$ cat src/rtl/tl_ul_bram_responder.sv
// tl_ul_bram_responder: TL-UL slave for a 512x32 byte-masked BRAM, one request in flight.
module tl_ul_bram_responder #(
  parameter int SOURCE_W = 4
) (
  input  logic                clk_i,
  input  logic                rst_i,
  input  logic                a_valid_i,
  output logic                a_ready_o,
  input  logic [2:0]          a_opcode_i,
  input  logic [2:0]          a_param_i,
  input  logic [1:0]          a_size_i,
  input  logic [SOURCE_W-1:0] a_source_i,
  input  logic [10:0]         a_address_i,
  input  logic [3:0]          a_mask_i,
  input  logic [31:0]         a_data_i,
  output logic                d_valid_o,
  input  logic                d_ready_i,
  output logic [2:0]          d_opcode_o,
  output logic [1:0]          d_param_o,
  output logic [1:0]          d_size_o,
  output logic [SOURCE_W-1:0] d_source_o,
  output logic                d_denied_o,
  output logic                d_corrupt_o,
  output logic [31:0]         d_data_o,
  output logic [8:0]          bram_rd_addr_o,
  input  logic [31:0]         bram_rd_data_i,
  output logic                bram_wr_en_o,
  output logic [8:0]          bram_wr_addr_o,
  output logic [31:0]         bram_wr_data_o,
  output logic [3:0]          bram_wr_bm_o
);
  typedef enum logic [1:0] {IDLE, RD, RESP} state_t;
  state_t               r_state;
  logic                 r_d_valid;
  logic [2:0]           r_d_opcode;
  logic [1:0]           r_d_size;
  logic [SOURCE_W-1:0]  r_d_source;
  logic                 r_d_denied;
  logic                 r_d_corrupt;
  logic [31:0]          r_d_data;
  logic                 w_fire;
  logic                 w_put;
  logic                 w_illegal;
  logic                 w_unused;
  assign w_unused       = &{1'b0, a_param_i, a_address_i[1:0]};
  assign a_ready_o      = (r_state == IDLE) | ((r_state == RESP) & d_ready_i);
  assign w_fire         = a_valid_i & a_ready_o;
  assign w_put          = (a_opcode_i == 3'd0) | (a_opcode_i == 3'd1);
  assign w_illegal      = !(w_put | (a_opcode_i == 3'd4)) | (a_size_i == 2'd3);
  assign bram_rd_addr_o = a_address_i[10:2];
  assign bram_wr_addr_o = a_address_i[10:2];
  assign bram_wr_data_o = a_data_i;
  assign bram_wr_bm_o   = a_mask_i;
  assign bram_wr_en_o   = w_fire & w_put & !w_illegal;
  assign d_valid_o      = r_d_valid;
  assign d_opcode_o     = r_d_opcode;
  assign d_param_o      = 2'd0;
  assign d_size_o       = r_d_size;
  assign d_source_o     = r_d_source;
  assign d_denied_o     = r_d_denied;
  assign d_corrupt_o    = r_d_corrupt;
  assign d_data_o       = r_d_data;
  always_ff @(posedge clk_i or posedge rst_i) begin
    if (rst_i) begin
      r_state     <= IDLE;
      r_d_valid   <= 1'b0;
      r_d_opcode  <= 3'd0;
      r_d_size    <= 2'd0;
      r_d_source  <= '0;
      r_d_denied  <= 1'b0;
      r_d_corrupt <= 1'b0;
      r_d_data    <= 32'd0;
    end else if (w_fire) begin
      r_d_source <= a_source_i;
      r_d_size   <= a_size_i;
      if (w_illegal) begin
        // unsupported opcodes with bit 2 set look like reads, so answer with corrupt data
        r_state     <= RESP;
        r_d_valid   <= 1'b1;
        r_d_denied  <= 1'b1;
        r_d_opcode  <= a_opcode_i[2] ? 3'd1 : 3'd0;
        r_d_corrupt <= a_opcode_i[2];
        r_d_data    <= 32'd0;
      end else if (w_put) begin
        r_state     <= RESP;
        r_d_valid   <= 1'b1;
        r_d_denied  <= 1'b0;
        r_d_opcode  <= 3'd0;
        r_d_corrupt <= 1'b0;
        r_d_data    <= 32'd0;
      end else begin
        r_state   <= RD;
        r_d_valid <= 1'b0;
      end
    end else if (r_state == RD) begin
      r_state     <= RESP;
      r_d_valid   <= 1'b1;
      r_d_opcode  <= 3'd1;
      r_d_denied  <= 1'b0;
      r_d_corrupt <= 1'b0;
      r_d_data    <= bram_rd_data_i;
    end else if ((r_state == RESP) & d_ready_i) begin
      r_state   <= IDLE;
      r_d_valid <= 1'b0;
    end
  end
endmodule

$ cat config.mk
export PLATFORM = asap7
export DESIGN_NAME = tl_ul_bram_responder
export DESIGN_NICKNAME = d
export VERILOG_FILES = /design/src/rtl/tl_ul_bram_responder.sv
export SDC_FILE = /design/constraint.sdc
export NUM_CORES = 1
export LEC_CHECK = 0
export BUFFER_PORTS_ARGS = -buffer_cell BUFx2_ASAP7_75t_R
export CAP_MARGIN = 40
export CORE_AREA = 2.5 2.5 9.1 15.7
export CORNER = BC
export DETAILED_ROUTE_END_ITERATION = 10
export DIE_AREA = 0 0 11.6 18.2
export GPL_TIMING_DRIVEN = 1
export HOLD_SLACK_MARGIN = 10.0
export PLACE_DENSITY = 0.8
export SLEW_MARGIN = 20
export SYNTH_ARGS = -nofsm -noshare
export SYNTH_HDL_FRONTEND = slang
export SYNTH_SLANG_ARGS = --single-unit
$ cat constraint.sdc
# times in ps, capacitances in fF
create_clock -name clk_i -period 194 [get_ports clk_i]
set_input_delay 9.7 -clock clk_i [delete_from_list [all_inputs] [get_ports clk_i]]
set_output_delay 9.7 -clock clk_i [all_outputs]
set_load 0.5 [all_outputs]
# After elaboration in Yosys (flattened, before gate mapping)
# Index checks and enable logic that the tools add are counted.
dict set report word_totals {
  elab_cells 54
  ff_bits 46
}
dict set report classes {
  n_reduce_logical 7
  eq_ne 6
  n_bitwise 8
  muxes 25
}
# operator count
set op_table {}
lappend op_table {{$mux 32} 4}
lappend op_table {{$mux 1} 12}
lappend op_table {{$mux 3} 4}
lappend op_table {{$mux 2} 5}
lappend op_table {{$and 1x1->1} 4}
lappend op_table {{$eq 2x2->1 const B} 2}
lappend op_table {{$or 1x1->1} 4}
lappend op_table {{$eq 3x1->1 const B} 1}
lappend op_table {{$eq 3x3->1 const B} 1}
lappend op_table {{$logic_not 3->1} 1}
lappend op_table {{$ne 3x1->1 const B} 1}
lappend op_table {{$reduce_bool 3->1} 1}
lappend op_table {{$eq 2x1->1 const B} 1}
lappend op_table {{$logic_not 1->1} 2}
lappend op_table {{$logic_not 2->1} 1}
lappend op_table {{$reduce_and 2->1} 1}
lappend op_table {{$reduce_bool 2->1} 1}

# Longest topological paths before layout
# Gate-level depths: netlist (run 1).
dict set report depth {
  depth_word 7
  mapped_depth 5
  ltp_nobuf 3
}

# Least setup slack after synthesis (run 1)
# No wires, ideal clock.
dict set report synth_path {
  path_kind {reg-to-reg}
  start {register r_state[0]}
  end {register r_d_opcode[0] (netlist: d_opcode_o[0])}
  period_less_slack_ps 165.5
  arrival_ps 150.6
  t_required_ps 179.1
  path_stages_with_launch 6
  setup_slack_ps 28.5
  path_cell_list {DFFASRHQNx1 > OA211x2 > BUFx6f > BUFx2 > OAI21x1 > AO221x1}
}
dict set report synth_between {
  elab_chain_cells 6
}
# element line_no
set synth_lines {}
lappend synth_lines {{start: declaration} 33} ;# state_t r_state;
lappend synth_lines {{start signal: assignment} 65} ;# r_state <= IDLE;
lappend synth_lines {{start signal: assignment} 78} ;# r_state <= RESP;
lappend synth_lines {{start signal: assignment} 85} ;# r_state <= RESP;
lappend synth_lines {{$eq 2x2->1} 46} ;# assign a_ready_o = (r_state == IDLE) | ((r_state == RESP) & d_ready_i);
lappend synth_lines {{$and 1x1->1} 46}
lappend synth_lines {{$or 1x1->1} 46}
lappend synth_lines {{$and 1x1->1} 47} ;# assign w_fire = a_valid_i & a_ready_o;
lappend synth_lines {{$ne 3x1->1 (no line) / $reduce_bool 2->1 (equally long branches)} n/a}
lappend synth_lines {{$reduce_and 2->1 (no line)} n/a}
lappend synth_lines {{end signal: assignment} 81} ;# r_d_opcode <= a_opcode_i[2] ? 3'd1 : 3'd0;
lappend synth_lines {{end: declaration} 35} ;# logic [2:0] r_d_opcode;
# Parallel ways exist; a longest one is shown, timed or not.
# A chain may end at the register's enable or synchronous reset.

# Worst setup path in the final report (run 1)
dict set report layout_path {
  start {register r_state[1]}
  end {output bram_wr_en_o}
}
dict set report layout_between {
  elab_chain_cells 6
}
# element line_no
set layout_lines {}
lappend layout_lines {{$eq 2x2->1} 46}
lappend layout_lines {{$and 1x1->1} 46}
lappend layout_lines {{$or 1x1->1 (*)} 46}
lappend layout_lines {{$and 1x1->1 (*)} 47}
lappend layout_lines {{$and 1x1->1 (*) (2 in a row)} 54} ;# assign bram_wr_en_o = w_fire & w_put & !w_illegal;
lappend layout_lines {{end: declaration} 27} ;# output logic bram_wr_en_o,
# Mark *: on every way between the ends. The rest lies on a longest branch, timed or not.

==> flow_summary.toml, run 1 <==
[status]
status = "completed"

[floorplanning]
io_pins = 197
dieArea_um2 = 211
start_util_pct = 41.9
die_y_um = 18.2
core_um2 = 84.7
die_w_um = 11.6
rows = 48

[synthesis]
yosysTopAreaCell = "DFFASRHQNx1"
synth-seq-cells = 43
syn_inst = 263
synth.avg_cell_area_um2 = 0.135
synth_top_cell_area_share_pct = 46.0
synth_warnings = 1
netlist_top_cells_area = "DFFASRHQNx1 (46%), BUFx2 (14%), AO221x1 (14%)"
syn_area_um2 = 35.4
ys_types = 21
yosysSeqAreaShare_pct = 46.0

[detailed_routing]
wl_m2_um = 293
drtIter0Drc = 127
avgRoutedWirePerCell_um = 1.94
routed_via_density = 5.99
top_layer = "M6"
route.m4.wl_um = 121
routed_wl_um = 1090
drc = 0
dr.pass1.iters = 4
final_antenna_net_count = 0
wl_m3_um = 569
vias = 3360

[layout]
finalNetCount = 559
layout-drive-gt1-share_pct = 54.0
final_area_um2 = 52.1
syn_to_final_growth_pct = 46.9
diodes = 0

[pwr]
pwr-share-clk_pct = 17.8
seqPwrFrac_pct = 34.5
leakagePower_nw = 24.1
p_sw_share_pct = 32.8
irDropWorstVdd_v = 0.00503
switching_power_uw = 408
power_frac_comb_pct = 47.7
p_int_uw = 836
power.density_nw_per_um2 = 23900
p_total_mw = 1.24

[sta]
max_slew.worst_pin.slew_ps = 113
min_period_ps = 184
fin_setup_tns_ps = 0
hold_viol_final = 0
finalSetupViolCount = 0
fmax_mhz = 5440
slew-limit-headroom_pct = 64.8
fin_crit_sh_pct = 94.8
fin_skew_ps = 2.18
drv_slew = 0
rsz0062_at_grt = "no"

[place]
dpl_cell_area_um2 = 41.6
place.detailed.hpwl_um = 729
gp_congestion = 0.543
port_buffers = 88

[run]
cap_violations = 0

[worst_setup_path]
end_kind = "output pin"
cp.required_ps = 184
arrival_ps = 174
worstPathMaxFanout = 30
worst_setup_path_start_kind = "flop"
crit_type = "flop to output pin"

[cts]
numCtsBuffers = 5
clockBufferDepth = 2
clk_pin_slew_ps = 18
cts.sinks = 43
cts_max_level = 2
ctsResizeCount = 0
clk_root_buffer_cell = "BUFx4"
insertion_delay_ps = 42
cts_tree = "built"

[worst_hold_path]
hold_path.class = "input port to flop"

[grt]
overflow = 0
grt_pass1_wl_um = 1570
grt_usage_pct = 5.90
grt_pass1_vias = 3073
grt_max_degree = 44
per-stage QoR:
stage	cells	worst slack [ps]	hold slack [ps]	util [%]
after CTS	534	0.777	-17.6	59.1
after global routing	561	4.91	12.3	61.5
after global placement	423	30.1	19.4	49.1
after floorplan	308	28.5	14.2	-
final	561	10.1	13.7	61.5
after detailed placement	423	28.9	19.4	49.1
synthesized netlist by cell type (all sizes together):
cell type	number
AND2	2
AND3	1
AND4	32
AO21	1
AO211	1
AO221	34
AO32	3
AOI21	1
AOI221	1
BUF	76
DFFASRHQN	43
INV	47
NAND2	3
OA21	7
OA211	1
OAI21	1
OR2	7
TIEHI	1
TIELO	1
cells in the final DEF, fill, tap and decap left out:
cell / n
AND2x2: 2
BUFx6f: 1
AND4x1: 32
TIELOx1: 4
OAI21x1: 1
BUFx8: 2
AOI221x1: 1
AO21x1: 1
OR2x2: 7
BUFx2: 216
AND3x1: 1
OA21x2: 7
AO221x1: 34
INVx1: 47
NAND2x1: 3
OA211x2: 1
BUFx3: 9
AO211x2: 1
BUFx4: 5
TIEHIx1: 43
AO32x1: 3
AOI21x1: 1
DFFASRHQNx1: 43
logic make-up after synthesis:
kind of cell,synth area share [%]
DFF,46.0
AOI/OAI and AO/OA,19.5
other,0.247
and+or+nand+nor,12.4
buffers and inverters,21.9
routing by layer:
layer | vias to the layer above | track usage [%]
M3 | 300 | 13.3
M6 | 0 | 0.203
M1 | 1211 | -
M2 | 1691 | 9.15
M4 | 145 | 2.62
M5 | 13 | 3.51
M7 | - | 0
power groups by stage:
| stage | registers, mW | clock network (mW) | logic, mW |
|---|---|---|---|
| floorplan | 0.437 | 0 | 0.307 |
| global placement | 0.440 | 0 | 0.438 |
| detailed placement | 0.440 | 0 | 0.445 |
| CTS | 0.431 | 0.226 | 0.555 |
| global route | 0.433 | 0.233 | 0.623 |
| finish | 0.429 | 0.222 | 0.593 |
sequential cells by signal, summed over array words and instances (netlist names):
| name | count |
|---|---|
| d_corrupt_o | 1 |
| d_denied_o | 1 |
| d_source_o | 4 |
| d_opcode_o | 1 |
| d_data_o | 32 |
| r_state | 2 |
| d_size_o | 2 |
worst max-delay path: stages, from the launching register on:
cell and delay [ps]:
DFFASRHQNx1 48, OA211x2 26, BUFx6f 22, AND3x1 20, BUFx2 13
timing repair:
action / 4_1_cts / 5_1_grt
setup endpoints to repair: 1 / 1
hold buffers: 102 / 25
hold endpoints to repair: 85 / 54
setup buffers: 1 / 2
worst paths after layout:
| check | start | endpoint | slack, ps | depth (start not counted) |
|---|---|---|---|---|
| max reg2reg | r_state[0] | d_data_o[6] | 17 | 5 |
| max | r_state[1] | bram_wr_en_o | 10 | 4 |
| min | a_opcode_i[2] | d_opcode_o[0] | 14 | 4 |
| min reg2reg | d_opcode_o[0] | d_opcode_o[0] | 52 | 2 |
| max in group asynchronous | rst_i | d_data_o[0] | 144 | 5 |
| min in group asynchronous | rst_i | d_data_o[11] | 19 | 5 |
layout make-up:
type                    count  area (µm²)
fillers                   403        32.6
repair buffers            225        16.6
flip-flops and latches     43        16.3
multi-input cells          95        11.3
well taps                  96        2.80
inverters                  47        2.06
tie cells                  47        2.06
clock buffers               8       0.933
(Power assumes the default switching activity.)
==> run 2: changes to the inputs <==
- CORE_AREA: 2.5 2.5 9.1 15.7 -> 2.5 2.5 9.4 16.3
- DIE_AREA: 0 0 11.6 18.2 -> 0 0 11.9 18.8
- PLACE_DENSITY: 0.8 -> 0.77
- clock period: 194 -> 160 ps (I/O delays scaled with it)
==> flow_summary.toml, run 2 (synthesis gave the netlist of run 1 again) <==
[worst_setup_path]
critical_path.max_stage_delay_ps = 45
crit_slowest_cell = "DFFASRHQNx1"
end_kind = "output pin"
worstPathMaxFanout = 2
cp.required_ps = 152
crit_chain = "OA211x2 > BUFx6f > AND3x1 > BUFx3"
worst_setup_path_start_kind = "flop"
crit_type = "flop to output pin"
arrival_ps = 157

[detailed_routing]
final_antenna_net_count = 0
dr.pass1.iters = 4
drtIter0Drc = 95
avgRoutedWirePerCell_um = 2.00
vias = 3409
routed_wl_um = 1150
routed_via_density = 5.92
drc = 0

[layout]
diodes = 0
layout-drive-gt1-share_pct = 55.5
final_common_cell = "BUFx2"
finalNonFillerCells = 576
num-fill-cells = 437
syn_to_final_growth_pct = 51.5
final_cell_mix = "BUFx2 (215), INVx1 (47), DFFASRHQNx1 (43), TIEHIx1 (43), AO221x1 (34)"
finalNetCount = 570
largest_reg_flops = 32
utilization_pct = 58.0

[floorplanning]
io_pins = 197
die_y_um = 18.8
start_util_pct = 38.3
rows = 50
core_um2 = 92.6
die_w_um = 11.9
dieArea_um2 = 224

[sta]
slew-limit-headroom_pct = 69.4
fin_ws_ps = -5.38
rsz0062_at_grt = "yes"
finalSetupViolCount = 1
max_slew.worst_pin.slew_ps = 98.0
fin_skew_ps = 2.07
hold_viol_final = 0
min_period_ps = 165
drv_slew = 0
fmax_mhz = 6050
fin_crit_sh_pct = 103

[place]
gp_congestion = 0.526
port_buffers = 88
placedCellCount = 433
place.detailed.hpwl_um = 752

[grt]
overflow = 0
grt_pass1_vias = 3128
grt_usage_pct = 5.80
grt_pass1_wl_um = 1630
grt_max_degree = 44

[pwr]
power.density_nw_per_um2 = 27500
p_total_mw = 1.47
irDropWorstVdd_v = 0.00637
leakagePower_nw = 25.2

[cts]
clockBufferDepth = 2
cts_tree = "built"
cts.sinks = 43
clk_root_buffer_cell = "BUFx4"
insertion_delay_ps = 42
clk_pin_slew_ps = 18
numCtsBuffers = 5
cts_max_level = 2

[worst_hold_path]
hold_path.class = "input port to flop"

[status]
status = "finished with violations"
violations = "setup timing"

[run]
cap_violations = 0
==> run 2: changes by cell type in the layout (fill, tap and decap cells not counted) <==
cell	before	now
BUFx2	216	215
BUFx6f	1	9
NAND2x1	3	2
NAND2x2	0	1
BUFx3	9	13
AO21x2	0	1
AO21x1	1	0
==> run 2: per-layer routing <==
layer  wire (µm)  GRT usage, %
M5           112          3.43
M6             1         0.140
M2           312          9.98
M7             0             0
M3           582          12.2
M4           141          2.59
==> run 2: final timing paths <==
check | start | endpoint | slack (ps) | depth (start not counted)
worst max-delay path | r_state[0] | bram_wr_en_o | -5 | 4
worst min-delay path | a_source_i[2] | d_source_o[2] | 15 | 5
worst max register to register | r_state[0] | d_data_o[12] | 0.07 | 5
worst min register to register | d_denied_o | d_denied_o | 47 | 2
max in group asynchronous | rst_i | d_data_o[31] | 115 | 5
min in group asynchronous | rst_i | d_data_o[20] | 20 | 5
==> run 2: critical path: cells and delay by family, from the launching register on <==
family,cells,cell delay [ps]
simple gates,1,12
compound gates,1,32
buf+inv,2,26
flops,1,45
==> run 2: final cells by class <==
class | count | area (µm²) | area share (%)
multi-input cells | 95 | 11.4 | 21.2
repair buffers | 236 | 18.1 | 33.6
well taps | 100 | 2.92 | 5.43
tie cells | 47 | 2.06 | 3.83
flip-flops and latches | 43 | 16.3 | 30.4
clock buffers | 8 | 0.933 | 1.74
inverters | 47 | 2.06 | 3.83
==> run 2: metrics by stage <==
stage | TNS, ps | setup WS, ps | hold WS, ps | cell area, µm²
2_1_floorplan | 0 | 0.531 | 12.5 | 37.4
3_3_place_gp | 0 | 12.0 | 16.0 | 42.5
3_5_place_dp | 0 | 7.76 | 16.0 | 42.5
4_1_cts | -13.9 | -8.81 | 3.29 | 51.1
5_1_grt | -26.7 | -12.3 | 13.0 | 53.7
6_report | -5.38 | -5.38 | 14.6 | 53.7
==> run 2: report_power, final <==
group | total [mW] | leakage, nW | switching, mW | internal (mW)
registers | 0.520 | 4.61 | 0.0372 | 0.482
clock network | 0.268 | 0.728 | 0.129 | 0.139
logic | 0.687 | 19.8 | 0.321 | 0.366
==> run 2: timing repair <==
item                                    CTS  global route
pin swaps                                 1             7
cloned                                    1             0
endpoints found under the setup margin    1            26
hold endpoints to repair                 85            26
hold buffers                            101            27
setup buffers                             3             3
resized for setup                         2            10
==> run 3: changes to the inputs <==
- BUFFER_PORTS_ARGS: -buffer_cell BUFx2_ASAP7_75t_R -> not set
- CORE_AREA: 2.5 2.5 9.4 16.3 -> 2.5 2.5 8.2 14
- DIE_AREA: 0 0 11.9 18.8 -> 0 0 10.7 16.5
- DONT_BUFFER_PORTS: not set -> 1
- PLACE_DENSITY: 0.77 -> 0.85
==> flow_summary.toml, run 3 (synthesis gave the netlist of run 1 again) <==
[floorplanning]
core_um2 = 62.2
io_pins = 197
rows = 41
dieArea_um2 = 177
die_y_um = 16.5
start_util_pct = 57.0
die_w_um = 10.7

[grt]
grt_max_degree = 44
grt_busiest_layer = "M3"
grt_pass1_vias = 2812
grt_usage_pct = 6.76
grt_pass1_wl_um = 1500
overflow = 0
use_m2_pct = 9.94
use_m3_pct = 14.2
grtUsagem4_pct = 4.74

[worst_hold_path]
hold_path.class = "input port to flop"

[worst_setup_path]
ff2ff_setup_slack_ps = 2
crit_slowest_cell = "DFFASRHQNx1"
critical_path.max_stage_delay_ps = 45
crit_top_cell = "BUFx3"
worst_setup_path_start_kind = "flop"
end_kind = "flop"
cp.required_ps = 190
worstPathMaxFanout = 8
arrival_ps = 188
crit_chain = "OA211x2 > BUFx3 > BUFx3 > AND4x1 > AO221x1"
crit_type = "flop to flop"

[place]
preCtsSetupSlack_ps = 2.70
placedCellCount = 325
dpl_cell_area_um2 = 35.3
gp_congestion = 0.514
place.detailed.hpwl_um = 676
port_buffers = 0

[cts]
insertion_delay_ps = 42
cts_tree = "built"
clk_root_buffer_cell = "BUFx4"
cts.sinks = 43
cts_max_level = 2
clk_pin_slew_ps = 18
clockBufferDepth = 2
numCtsBuffers = 5

[pwr]
pwr-share-clk_pct = 20.0
power.density_nw_per_um2 = 27200
p_int_uw = 881
seqPwrFrac_pct = 38.9
p_sw_share_pct = 34.2
power_frac_comb_pct = 41.1
switching_power_uw = 459
leakagePower_nw = 22.1
p_total_mw = 1.34
irDropWorstVdd_v = 0.0165

[layout]
finalNetCount = 521
seqCellArea_um2 = 16.3
layout-drive-gt1-share_pct = 50.1
final_common_cell = "BUFx2"
num-fill-cells = 236
largest_reg_flops = 32
utilization_pct = 79.3
syn_to_final_growth_pct = 39.0
final_area_um2 = 49.3
finalNonFillerCells = 509
multi_input_area_um2 = 11.3
diodes = 0
final_cell_mix = "BUFx2 (171), INVx1 (47), DFFASRHQNx1 (43), TIEHIx1 (43), AO221x1 (34)"

[sta]
finalSetupViolCount = 0
slew-limit-headroom_pct = 58.2
fin_crit_sh_pct = 98.7
hold_viol_final = 0
max_slew.worst_pin.slew_ps = 134
min_period_ps = 158
fin_skew_ps = 1.77
holdWs_ps = 7.71
fin_setup_tns_ps = 0
fmax_mhz = 6330
rsz0062_at_grt = "yes"
fin_ws_ps = 2.11
drv_slew = 0

[detailed_routing]
drtIter0Drc = 176
routed_via_density = 6.49
dr.pass1.iters = 4
vias = 3305
avgRoutedWirePerCell_um = 2.26
final_antenna_net_count = 0
drc = 0
routed_wl_um = 1150

[run]
cap_violations = 0

[status]
status = "completed"
[run 3: layout make-up]
type | instances | area share, %
Clock buffer | 8 | 1.89
Inverter | 47 | 4.17
Multi-Input combinational cell | 95 | 23.0
Sequential cell | 43 | 33.1
Tap cell | 82 | 4.85
Tie cell | 47 | 4.17
Timing Repair Buffer | 187 | 28.9
[run 3: worst max-delay path: cells and delay by family, from the launching register on]
family / cells / cell delay (ps)
AO/OA/AOI/OAI: 2 / 42
buffers and inverters: 2 / 34
flip-flops: 1 / 45
AND/OR/NAND/NOR: 1 / 24
[run 3: worst paths after layout]
kind | to | depth (start not counted) | from
min in group asynchronous | d_data_o[14] | 5 | rst_i
worst max-delay path | d_data_o[26] | 5 | r_state[1]
worst min-delay path | r_state[0] | 3 | a_opcode_i[1]
worst max register to register | d_data_o[26] | 5 | r_state[1]
max in group asynchronous | d_size_o[0] | 5 | rst_i
worst min register to register | d_denied_o | 2 | d_denied_o
[run 3: power by group through the flow]
stage	Combinational (mW)	Sequential, mW	Clock (mW)
2_1_floorplan	0.373	0.530	0
3_5_place_dp	0.410	0.533	0
6_report	0.551	0.522	0.268
5_1_grt	0.575	0.526	0.279
4_1_cts	0.502	0.520	0.267
3_3_place_gp	0.401	0.531	0
[run 3: routing by layer]
layer	wire, µm	share of wire (%)	up-vias
M1	-	-	1135
M2	269	23	1652
M3	561	49	369
M4	196	17	126
M5	116	10	23
M6	4	0.35	0
M7	0	0	-
[run 3: repair_timing]
action / in CTS / in global routing
resized for setup: 2 / 2
cloned: 1 / 1
hold buffers: 102 / 69
setup buffers: 5 / 0
pin swaps: 1 / 18
endpoints found under the hold margin: 85 / 42
endpoints found under the setup margin: 1 / 34
